--- config.mk ---
export PLATFORM = asap7
export DESIGN_NAME = wshb_grid_writer
export DESIGN_NICKNAME = d
export VERILOG_FILES = /design/src/rtl/wshb_grid_writer.sv
export SDC_FILE = /design/constraint.sdc
export NUM_CORES = 1
export LEC_CHECK = 0
export ABC_AREA = 0
export BUFFER_PORTS_ARGS = -buffer_cell BUFx2_ASAP7_75t_R
export CAP_MARGIN = 20
export CELL_PAD_IN_SITES_DETAIL_PLACEMENT = 2
export CELL_PAD_IN_SITES_GLOBAL_PLACEMENT = 2
export CORE_MARGIN = 1
export CORE_UTILIZATION = 36
export CORNER = TC
export DETAILED_ROUTE_END_ITERATION = 8
export GPL_TIMING_DRIVEN = 0
export PLACE_DENSITY = 0.86
export REMOVE_ABC_BUFFERS = 1
export SLEW_MARGIN = 10
export SYNTH_ARGS = -nofsm -noshare
export SYNTH_HDL_FRONTEND = slang
export SYNTH_SLANG_ARGS = --single-unit
--- constraint.sdc ---
# times in ps, capacitances in fF
create_clock -name wshb_clk -period 690 [get_ports wshb_clk]
set_clock_uncertainty 10 [all_clocks]
set_input_delay 103.5 -clock wshb_clk [delete_from_list [all_inputs] [get_ports wshb_clk]]
set_output_delay 103.5 -clock wshb_clk [all_outputs]
set_load 5 [all_outputs]
--- src/rtl/wshb_grid_writer.sv ---
// rtl/wshb_grid_writer.sv - Wishbone master that fills the framebuffer with a test grid
//
// Writes HDISP x VDISP 32-bit pixels with classic single-cycle writes and
// drops the bus for one cycle after every PKT acks so other masters get in.
//
// Ports:
//   wshb_clk, wshb_rst_n : clock, asynchronous active-low reset
//   enable               : level; start/continue frame writing
//   frame_done           : one-cycle pulse after the ack of the last pixel
//   wshb_cyc/stb/we/sel/cti/bte/adr/dat_ms : wishbone master outputs
//   wshb_ack, wshb_dat_sm                  : wishbone slave inputs
module wshb_grid_writer #(
  parameter int          HDISP = 800,
  parameter int          VDISP = 480,
  parameter int          GRID  = 16,
  parameter int          PKT   = 64,
  parameter logic [31:0] FG    = 32'h00FFFFFF,
  parameter logic [31:0] BG    = 32'h00000000
) (
  input  logic        wshb_clk,
  input  logic        wshb_rst_n,
  input  logic        enable,
  output logic        frame_done,
  output logic        wshb_cyc,
  output logic        wshb_stb,
  output logic        wshb_we,
  output logic [3:0]  wshb_sel,
  output logic [2:0]  wshb_cti,
  output logic [1:0]  wshb_bte,
  output logic [31:0] wshb_adr,
  output logic [31:0] wshb_dat_ms,
  input  logic        wshb_ack,
  input  logic [31:0] wshb_dat_sm
);

  localparam int XW = (HDISP > 1) ? $clog2(HDISP) : 1;
  localparam int YW = (VDISP > 1) ? $clog2(VDISP) : 1;
  localparam int PW = (PKT > 1) ? $clog2(PKT) : 1;

  localparam logic [XW-1:0] X_LAST = XW'(HDISP - 1);
  localparam logic [YW-1:0] Y_LAST = YW'(VDISP - 1);
  localparam logic [PW-1:0] P_LAST = PW'(PKT - 1);
  // GRID is a power of two, so "mod GRID" is a mask of the low bits.
  localparam logic [31:0]   GMASK  = 32'(GRID - 1);

  typedef enum logic [1:0] {S_IDLE, S_WRITE, S_PAUSE} state_t;

  state_t        state, state_next;
  logic [XW-1:0] x, x_next;
  logic [YW-1:0] y, y_next;
  logic [PW-1:0] pkt, pkt_next;
  logic [31:0]   adr_next;
  logic [31:0]   pix_next;
  logic          x_end, y_end, frame_end, pkt_end, beat;

  assign wshb_stb = wshb_cyc;
  assign wshb_we  = 1'b1;
  assign wshb_sel = 4'b1111;
  assign wshb_cti = 3'b000;
  assign wshb_bte = 2'b00;

  logic unused_dat_sm;
  assign unused_dat_sm = ^wshb_dat_sm;

  assign x_end     = (x == X_LAST);
  assign y_end     = (y == Y_LAST);
  assign frame_end = x_end & y_end;
  assign pkt_end   = (pkt == P_LAST);
  assign beat      = (state == S_WRITE) & wshb_ack;

  always_comb begin
    state_next = state;
    x_next     = x;
    y_next     = y;
    pkt_next   = pkt;
    adr_next   = wshb_adr;
    case (state)
      S_IDLE: begin
        if (enable) state_next = S_WRITE;
      end
      S_WRITE: begin
        if (wshb_ack) begin
          x_next   = x_end ? '0 : x + 1'b1;
          y_next   = x_end ? (y_end ? '0 : y + 1'b1) : y;
          adr_next = frame_end ? 32'd0 : wshb_adr + 32'd4;
          if (frame_end || pkt_end) begin
            pkt_next   = '0;
            state_next = S_PAUSE;
          end else begin
            pkt_next = pkt + 1'b1;
          end
        end
      end
      S_PAUSE: begin
        // frame_done is high exactly during the pause that follows a frame end.
        state_next = (frame_done && !enable) ? S_IDLE : S_WRITE;
      end
      default: state_next = S_IDLE;
    endcase
  end

  // Pixel colour of the pixel that will be on the bus next.
  always_comb begin
    pix_next = BG;
    if (((32'(x_next) & GMASK) == 32'd0) || ((32'(y_next) & GMASK) == 32'd0))
      pix_next = FG;
  end

  always_ff @(posedge wshb_clk or negedge wshb_rst_n) begin
    if (!wshb_rst_n) begin
      state       <= S_IDLE;
      x           <= '0;
      y           <= '0;
      pkt         <= '0;
      wshb_cyc    <= 1'b0;
      wshb_adr    <= 32'd0;
      wshb_dat_ms <= 32'd0;
      frame_done  <= 1'b0;
    end else begin
      state      <= state_next;
      x          <= x_next;
      y          <= y_next;
      pkt        <= pkt_next;
      wshb_adr   <= adr_next;
      wshb_cyc   <= (state_next == S_WRITE);
      frame_done <= beat & frame_end;
      if (state_next == S_WRITE) wshb_dat_ms <= pix_next;
    end
  end

endmodule
==> results by group, run 1 <==
Yosys
  • Top FF cell, synth: DFFASRHQNx1
  • Syn Inst Count: 346
  • Ys async rst share: 100%
  • Cell taking the most area after synthesis: DFFASRHQNx1
  • Leading cell types by count after synthesis: DFFASRHQNx1 (59), BUFx2 (47), INVx1 (46), AND3x1 (23), OR3x1 (23)
  • Largest family of logic cells by synthesized area: simple AND/OR/NAND/NOR gates
  • Post-Synthesis Cell Area: 48.5 µm²
  • Post-synthesis register bit count: 59
  • Xor/xnor share of the synthesized area: 8.68%
  • Register area share after synthesis: 46.1%
  • Post-synthesis adder-cell area fraction: 0%
  • Avg Cell Area, Syn: 0.140 µm²
  • Post-synthesis compound-gate area fraction: 6.88%
  • Most frequent cell after synthesis: DFFASRHQNx1
  • Simple logic cell fraction of the synthesized area: 25.1%
  • Synth top area cells: DFFASRHQNx1 (46%), BUFx2 (7.1%), XNOR2x2 (5.0%)
  • Syn. warnings: 1
  • Top cell type's share of synthesized area: 46.1%
  • Cell variety after synth: 32

Timing
  • Worst-Margin Slew: 130 ps
  • Fmax achieved: 2.62 GHz
  • Final hold violations: 0
  • Final Setup Violations: 0
  • Setup ws final: 309 ps
  • Period utilisation layout: 55.2%
  • Setup TNS: 0 ps
  • Period minus WS final: 381 ps
  • Max-slew headroom: 59.3%
  • RSZ-0062 raised after global routing: false
  • Slew Viols, Final: 0

Worst setup path
  • Critical-path cell list: OR3x1, OR4x1, OR2x2, AND2x2
  • Reg-to-reg slack, setup: 309 ps
  • Slowest cell on the critical path: DFFASRHQNx1
  • Worst setup SP type: register
  • Crit-path max FO: 21
  • Bufs and invs on worst path: 0
  • Reg-to-Reg Start: state[0]
  • Req. time, crit path: 736 ps
  • Largest stage delay on the critical path: 94 ps
  • Critical Path AT: 427 ps
  • Critical path capture point type: register
  • Worst reg2reg path endpoint: wshb_adr[4]
  • Reg2reg path depth: 4
  • Worst path top cell family by delay: simple AND/OR/NAND/NOR gates
  • WS Path Type: reg -> reg

Route
  • DRC viols: 0
  • Vias: 3,299
  • Detailed Route Iter0 Violations: 64
  • DR WL/cell: 1.92 µm
  • Avg Vias per Cell: 6.20
  • ANT nets after route: 0
  • Drt total wl: 1.02 mm
  • Drt pass-1 iters: 3

Floorplanning
  • Initial Utilization: 37.0%
  • Die Width: 13.6 µm
  • Die area: 185 µm²
  • Vert. Die Dim: 13.6 µm
  • # rows: 42
  • Core ar.: 131 µm²
  • Io pins: 113

Cells and area
  • Area of the multi-input gates: 19.7 µm²
  • Share of cells above drive strength 1: 30.6%
  • # fillers: 878
  • Nets: 479
  • Seq. cell area: 22.4 µm²
  • Synth-to-Final Area Change: 17.6%
  • Antenna diodes: 0

Power and ir drop
  • Max VDD drop: 1930 µV
  • P_leak: 39.4 nW
  • Cell Pwr Density: 6610 nW/µm²
  • Overall power: 0.377 mW

Placed design
  • Final HPWL DP: 742 µm
  • # port buffers: 60
  • DP Worst Slack: 280 ps
  • Gpl congestion: 0.537

GRT
  • Number of global-route vias before repair: 3,414
  • M2 usage: 13.9%
  • Pin count of the biggest net entering global routing: 60
  • First-pass GRT wire length: 1.65 mm
  • GRT Util Overall: 6.98%
  • Total gr overflow: 0
  • M4 Use GR: 3.11%
  • M3 usage: 15.0%
  • Most Crowded Layer GR: M3

CTS
  • Longest Clk Path Bufs: 2
  • Post-cts sizing count: 0
  • Number of post-CTS setup repair buffers: 0
  • # clock sinks: 59
  • Clock Latency Late Sink: 62 ps
  • Clock root cell: BUFx4
  • Worst-path clk slew: 21 ps
  • CTS Hold Buffers Added: 0
  • H-tree depth: 3
  • Inserted Clock Buffers: 9
  • Clock tree from TritonCTS: done

Hold path
  • Min-Delay Path Class: in -> async

Flow run
  • Max cap viols: 0

Outcome
  • Outcome: complete, no violations
layout by cell type, fill, tap and decap left out, types with 3 or more instances in the layout:
master       instances
OR2x2                6
BUFx2               63
XNOR2x1              3
AND3x1              23
AND4x1               3
TIELOx1             15
OR5x1               14
AND2x2              20
OR4x1               19
OR5x2                3
INVx1               46
XOR2x2               8
DFFASRHQNx1         59
TIEHIx1             64
XNOR2x2             15
OR3x1               23
NAND2x1             10
OAI21x1             14
AO21x1              13
BUFx4                9
sequential cells by signal, indices dropped and copies added, names as in the netlist:
signal	flops
state	2
y	9
pkt	6
wshb_dat_ms	1
frame_done	1
x	10
wshb_adr	30
worst max path at each step:
stage	from	to	slack, ps	depth (start not counted)
floorplan	wshb_dat_ms[22]	wshb_dat_ms[0]	33	1
global placement	wshb_ack	wshb_adr[4]	284	6
detailed placement	wshb_ack	wshb_adr[4]	280	6
CTS	state[0]	wshb_adr[4]	312	4
global route	state[0]	wshb_adr[4]	296	4
finish	state[0]	wshb_adr[4]	309	4
worst register-to-register path: stages (launching register included):
cell and delay (ps):
DFFASRHQNx1 94, OR3x1 85, OR4x1 79, OR2x2 58, AND2x2 49
kinds of logic after synthesis:
| kind of cell | Yosys count |
|---|---|
| and+or+nand+nor | 127 |
| buffers and inverters | 101 |
| DFF | 59 |
| AOI/OAI and AO/OA | 31 |
| xor gates and xnor gates | 26 |
| other | 2 |
layout make-up:
class / instances / share of cell area, %
Sequential cell: 59 / 39.2
Inverter: 48 / 3.78
Tap cell: 84 / 4.29
Timing Repair Buffer: 62 / 8.79
Clock buffer: 16 / 3.32
Tie cell: 79 / 6.06
Multi-Input combinational cell: 184 / 34.6
report_power, final:
group | switching (mW) | internal (mW) | leakage, nW
clock network | 0.0360 | 0.0492 | 2.37
registers | 0.0289 | 0.115 | 10.0
logic | 0.0857 | 0.0623 | 27.0
total | 0.151 | 0.227 | 39.4
routing by layer:
| layer | vias up | wire length [µm] | part of all wire [%] |
|---|---|---|---|
| M7 | - | 0 | 0 |
| M6 | 0 | 0 | 0 |
| M5 | 0 | 33 | 3.2 |
| M4 | 43 | 92 | 9.0 |
| M3 | 167 | 523 | 51 |
| M2 | 1863 | 371 | 36 |
| M1 | 1226 | - | - |
per-stage QoR:
| stage | util, % | hold slack (ps) | std cells | cell area (µm²) |
|---|---|---|---|---|
| final | 43.5 | 24.5 | 532 | 57.1 |
| after global routing | 43.5 | 21.1 | 532 | 57.1 |
| after CTS | 43.1 | 48.4 | 530 | 56.4 |
| after detailed placement | 41.6 | 47.6 | 514 | 54.5 |
| after global placement | 41.6 | 48.2 | 514 | 54.5 |
| after floorplan | - | 45.1 | 370 | 47.7 |
No activity file was read; power rests on OpenSTA's default activity.
==> run 2: changes to the inputs <==
- CORE_UTILIZATION: 36 -> 34
- PLACE_DENSITY: 0.86 -> 0.82
- clock period: 690 -> 396 ps (I/O delays scaled with it)
==> run 2 against run 1 <==
Net effect: power grew 64%; combinational power grew 74%; sequential power grew 74%; maximum frequency grew 1.7%; flip-flop and latch count is the same; clock power grew 30%; critical path type unchanged; critical endpoint unchanged; largest power group unchanged.
==> results by group, run 2 (same netlist as run 1, synthesis figures left out) <==
Outcome
  • Outcome: complete, no violations

GRT
  • Number of global-route vias before repair: 3,383
  • Pin count of the biggest net entering global routing: 60
  • Total gr overflow: 0
  • First-pass GRT wire length: 1.66 mm
  • GRT Util Overall: 6.60%

Floorplanning
  • Initial Utilization: 35.2%
  • Io pins: 113
  • Vert. Die Dim: 13.9 µm
  • # rows: 43
  • Die area: 194 µm²
  • Core ar.: 138 µm²
  • Die Width: 13.9 µm

Timing
  • Setup ws final: 21.3 ps
  • Period minus WS final: 375 ps
  • Max-slew headroom: 57.5%
  • Period utilisation layout: 94.6%
  • Slew Viols, Final: 0
  • Worst-Margin Slew: 136 ps
  • RSZ-0062 raised after global routing: false
  • Final hold violations: 0
  • Fmax achieved: 2.67 GHz
  • Final Setup Violations: 0
  • Setup TNS: 0 ps

Worst setup path
  • WS Path Type: reg -> reg
  • Critical-path cell list: OR3x1, OR4x1, OR2x2, AND2x2
  • Worst setup SP type: register
  • Critical path capture point type: register
  • Worst setup path endpoint: wshb_adr[4]
  • Worst reg2reg path endpoint: wshb_adr[4]
  • Reg-to-Reg Start: state[0]
  • Critical Path AT: 420 ps
  • Crit-path max FO: 21
  • Slowest cell on the critical path: DFFASRHQNx1
  • Reg-to-reg slack, setup: 21 ps
  • Req. time, crit path: 441 ps
  • Largest stage delay on the critical path: 93 ps
  • Crit. Startpoint: state[0]
  • Reg2reg path depth: 4

Cells and area
  • Antenna diodes: 0
  • Non-Filler Instances: 533
  • Commonest cells after routing, fill and taps aside: BUFx2 (66), TIEHIx1 (64), DFFASRHQNx1 (59)
  • Max reg flops: 30
  • # fillers: 868
  • Synth-to-Final Area Change: 16.4%
  • Largest regs: wshb_adr (30), x (10), y (9)
  • Share of cells above drive strength 1: 30.4%
  • Most common cell after layout, fill and taps aside: BUFx2
  • Seq. cell area: 22.4 µm²
  • Area of the multi-input gates: 19.7 µm²
  • Nets: 480
  • Largest Register: wshb_adr

CTS
  • Longest Clk Path Bufs: 2
  • H-tree depth: 3
  • Clock root cell: BUFx4
  • Number of post-CTS setup repair buffers: 0
  • Worst-path clk slew: 19 ps
  • Post-cts sizing count: 0
  • Clock tree from TritonCTS: done
  • # clock sinks: 59
  • Inserted Clock Buffers: 9
  • Clock Latency Late Sink: 61 ps

Power and ir drop
  • Max VDD drop: 3260 µV
  • P_leak: 38.3 nW
  • Overall power: 0.619 mW
  • Cell Pwr Density: 11,000 nW/µm²

Route
  • Vias: 3,284
  • Detailed Route Iter0 Violations: 102
  • DR WL/cell: 1.89 µm
  • DRC viols: 0
  • Drt pass-1 iters: 3
  • Drt total wl: 1.01 mm
  • Avg Vias per Cell: 6.16
  • ANT nets after route: 0

Hold path
  • Min-Delay Path Class: in -> async

Placed design
  • Final HPWL DP: 729 µm
  • DP Worst Slack: 26.6 ps
  • Placed Cells: 516
  • # port buffers: 60
  • Gpl congestion: 0.537

Flow run
  • Max cap viols: 0
run 2: changes by cell type in the layout (fill, tap and decap cells not counted):
cell	change
BUFx2	+3
BUFx16f	-2
BUFx12f	+2
BUFx10	-2
BUFx8	-2
run 2: metal layers:
metal	wire (µm)	vias up	GRT usage, %
M5	31	0	2.28
M2	409	1864	14.3
M7	0	-	0
M6	0	0	0
M1	-	1226	-
M3	485	149	13.2
M4	79	45	2.51
run 2: where the power goes:
group	leakage, nW	switching (mW)	total (mW)	internal [mW]
clock network	1.42	0.0584	0.111	0.0529
registers	10.0	0.0498	0.251	0.201
logic	26.8	0.148	0.257	0.108
run 2: cell type report:
| type | count | share of cell area [%] |
|---|---|---|
| multi-input cells | 184 | 34.9 |
| inverters | 48 | 3.82 |
| repair buffers | 63 | 8.80 |
| flip-flops and latches | 59 | 39.6 |
| clock buffers | 14 | 2.27 |
| tie cells | 79 | 6.12 |
| well taps | 86 | 4.44 |
run 2: through the flow:
step	hold slack (ps)	area, µm²	util (%)
after floorplan	28.2	47.7	-
after global placement	46.6	54.6	39.6
after detailed placement	47.2	54.6	39.6
after CTS	44.9	55.9	40.5
after global routing	13.9	56.5	40.9
final	15.6	56.5	40.9
run 2: timing repair:
item / 4_1_cts / 5_1_grt
endpoints found under the hold margin: 0 / 4
hold buffers: 0 / 1
endpoints found under the setup margin: 0 / 0
run 2: how the worst min path moves through the flow:
stage	end
after floorplan	frame_done
after global placement	pkt[5]
after detailed placement	pkt[5]
after CTS	y[6]
after global routing	x[9]
final	x[9]
run 2: critical path, delay by kind of cell (launching register included):
family | cells | cell delay [ps]
flip-flops | 1 | 93
AND/OR/NAND/NOR | 4 | 255
==> run 3: changes to the inputs <==
- CTS_BUF_LIST: default -> BUFx8_ASAP7_75t_R
==> run 3 against run 2 <==
Net effect: worst setup slack lost 0.25 ps; global-route usage about the same; via count down 0.97%; wire length shrank 0.20%; clock power rose by 27%; critical path depth did not move; clock-buffer cell count is 5 lower; critical path type unchanged; sequential power about the same; register-to-register slack hardly changed; core utilization grew 0.32 points; combinational power about the same.
==> results by group, run 3 (same netlist as run 1, synthesis figures left out) <==
GRT
  • GRT Util Overall: 6.61%
  • M3 usage: 13.2%
  • M2 usage: 14.4%
  • Total gr overflow: 0
  • Number of global-route vias before repair: 3,370
  • First-pass GRT wire length: 1.66 mm
  • Most Crowded Layer GR: M2
  • M4 Use GR: 2.27%
  • Pin count of the biggest net entering global routing: 60

Timing
  • Period minus WS final: 375 ps
  • Slew Viols, Final: 0
  • Fmax achieved: 2.67 GHz
  • Final Setup Violations: 0
  • RSZ-0062 raised after global routing: false
  • Setup TNS: 0 ps
  • Period utilisation layout: 94.7%
  • Max-slew headroom: 58.0%
  • Worst-Margin Slew: 134 ps
  • Final hold violations: 0

Worst setup path
  • Critical-path cell list: OR3x1, OR4x1, OR2x2, AND2x2
  • Worst setup SP type: register
  • Slowest cell on the critical path: DFFASRHQNx1
  • Reg-to-reg slack, setup: 21 ps
  • Crit-path max FO: 21
  • Critical path capture point type: register
  • Req. time, crit path: 431 ps
  • Critical Path AT: 410 ps
  • WS Path Type: reg -> reg
  • Largest stage delay on the critical path: 90 ps

Power and ir drop
  • Cell Pwr Density: 11,400 nW/µm²
  • Max VDD drop: 3470 µV
  • P_leak: 39.1 nW

Route
  • Vias: 3,252
  • Detailed Route Iter0 Violations: 106
  • Drt total wl: 1.01 mm
  • DR WL/cell: 1.89 µm
  • ANT nets after route: 0
  • DRC viols: 0
  • Avg Vias per Cell: 6.11
  • Drt pass-1 iters: 3

Flow run
  • Max cap viols: 0

Cells and area
  • Most common cell after layout, fill and taps aside: TIEHIx1
  • Fin area: 56.9 µm²
  • Max reg flops: 30
  • Commonest cells after routing, fill and taps aside: TIEHIx1 (64), BUFx2 (60), DFFASRHQNx1 (59)
  • Synth-to-Final Area Change: 17.3%
  • Share of cells above drive strength 1: 29.1%
  • Antenna diodes: 0
  • Largest Register: wshb_adr
  • Largest regs: wshb_adr (30), x (10), y (9)
  • Nets: 479

Floorplanning
  • Core ar.: 138 µm²
  • Initial Utilization: 35.2%
  • Io pins: 113
  • Die area: 194 µm²
  • Die Width: 13.9 µm
  • Vert. Die Dim: 13.9 µm
  • # rows: 43

Placed design
  • Final HPWL DP: 729 µm
  • Placed instance area: 54.6 µm²
  • # port buffers: 60
  • Gpl congestion: 0.537

CTS
  • Number of post-CTS setup repair buffers: 0
  • Inserted Clock Buffers: 9
  • CTS Hold Buffers Added: 0
  • Post-cts sizing count: 0
  • Longest Clk Path Bufs: 2
  • # clock sinks: 59
  • Clock tree from TritonCTS: done
  • Clock Latency Late Sink: 52 ps
  • H-tree depth: 3
  • Clock root cell: BUFx8
  • Worst-path clk slew: 13 ps

Outcome
  • Outcome: complete, no violations

Hold path
  • Min-Delay Path Class: in -> async
[run 3: changes by cell type in the layout (fill, tap and decap cells not counted), moves of 2 or more]
cell / before / now
BUFx4: 9 / 0
INVx1: 46 / 51
BUFx2: 66 / 60
BUFx8: 0 / 9
BUFx12f: 2 / 0
[run 3: critical path: cells and delay by family, from the launching register on]
kind	cells	cell delay (ps)
and+or+nand+nor	4	255
DFF	1	90
[run 3: layout make-up]
cell class,count,area (µm²)
clock buffer,9,1.57
clock inverter,5,0.219
fill,862,81.0
inverter,48,2.16
multi-input combinational,184,19.7
sequential,59,22.4
tap,86,2.51
tie,79,3.46
timing repair buffer,62,4.90
[run 3: per-layer routing]
layer  wire length [µm]  share of wire (%)  vias to the layer above
M7                    0                  0                        -
M6                    0                  0                        0
M5                   33                3.3                        0
M4                   74                7.4                       40
M3                  485                 48                      141
M2                  411                 41                     1847
M1                    -                  -                     1224
[run 3: metrics by stage]
stage | util (%) | worst slack [ps] | total power [mW] | hold WS (ps) | instances
2_1_floorplan | - | -217 | 0.432 | 28.2 | 370
3_3_place_gp | 39.6 | 26.1 | 0.505 | 46.6 | 516
4_1_cts | 40.9 | 22.7 | 0.653 | 47.2 | 530
5_1_grt | 41.3 | 9.07 | 0.675 | 8.79 | 532
3_5_place_dp | 39.6 | 26.6 | 0.511 | 47.2 | 516
6_report | 41.3 | 21.1 | 0.649 | 8.23 | 532
[run 3: final timing paths]
| check | start | to | cells past startpoint |
|---|---|---|---|
| worst min register to register | pkt[5] | pkt[5] | 1 |
| worst max-delay path | state[0] | wshb_adr[10] | 4 |
| max in group asynchronous | wshb_rst_n | wshb_adr[11] | 2 |
| min in group wshb_clk | pkt[5] | pkt[5] | 1 |
| worst max register to register | state[0] | wshb_adr[10] | 4 |
| worst min-delay path | wshb_rst_n | x[9] | 1 |
[run 3: power breakdown]
group,switching [mW],total (mW),internal [mW]
combinational,0.148,0.256,0.108
clock,0.0623,0.141,0.0790
sequential,0.0496,0.251,0.202
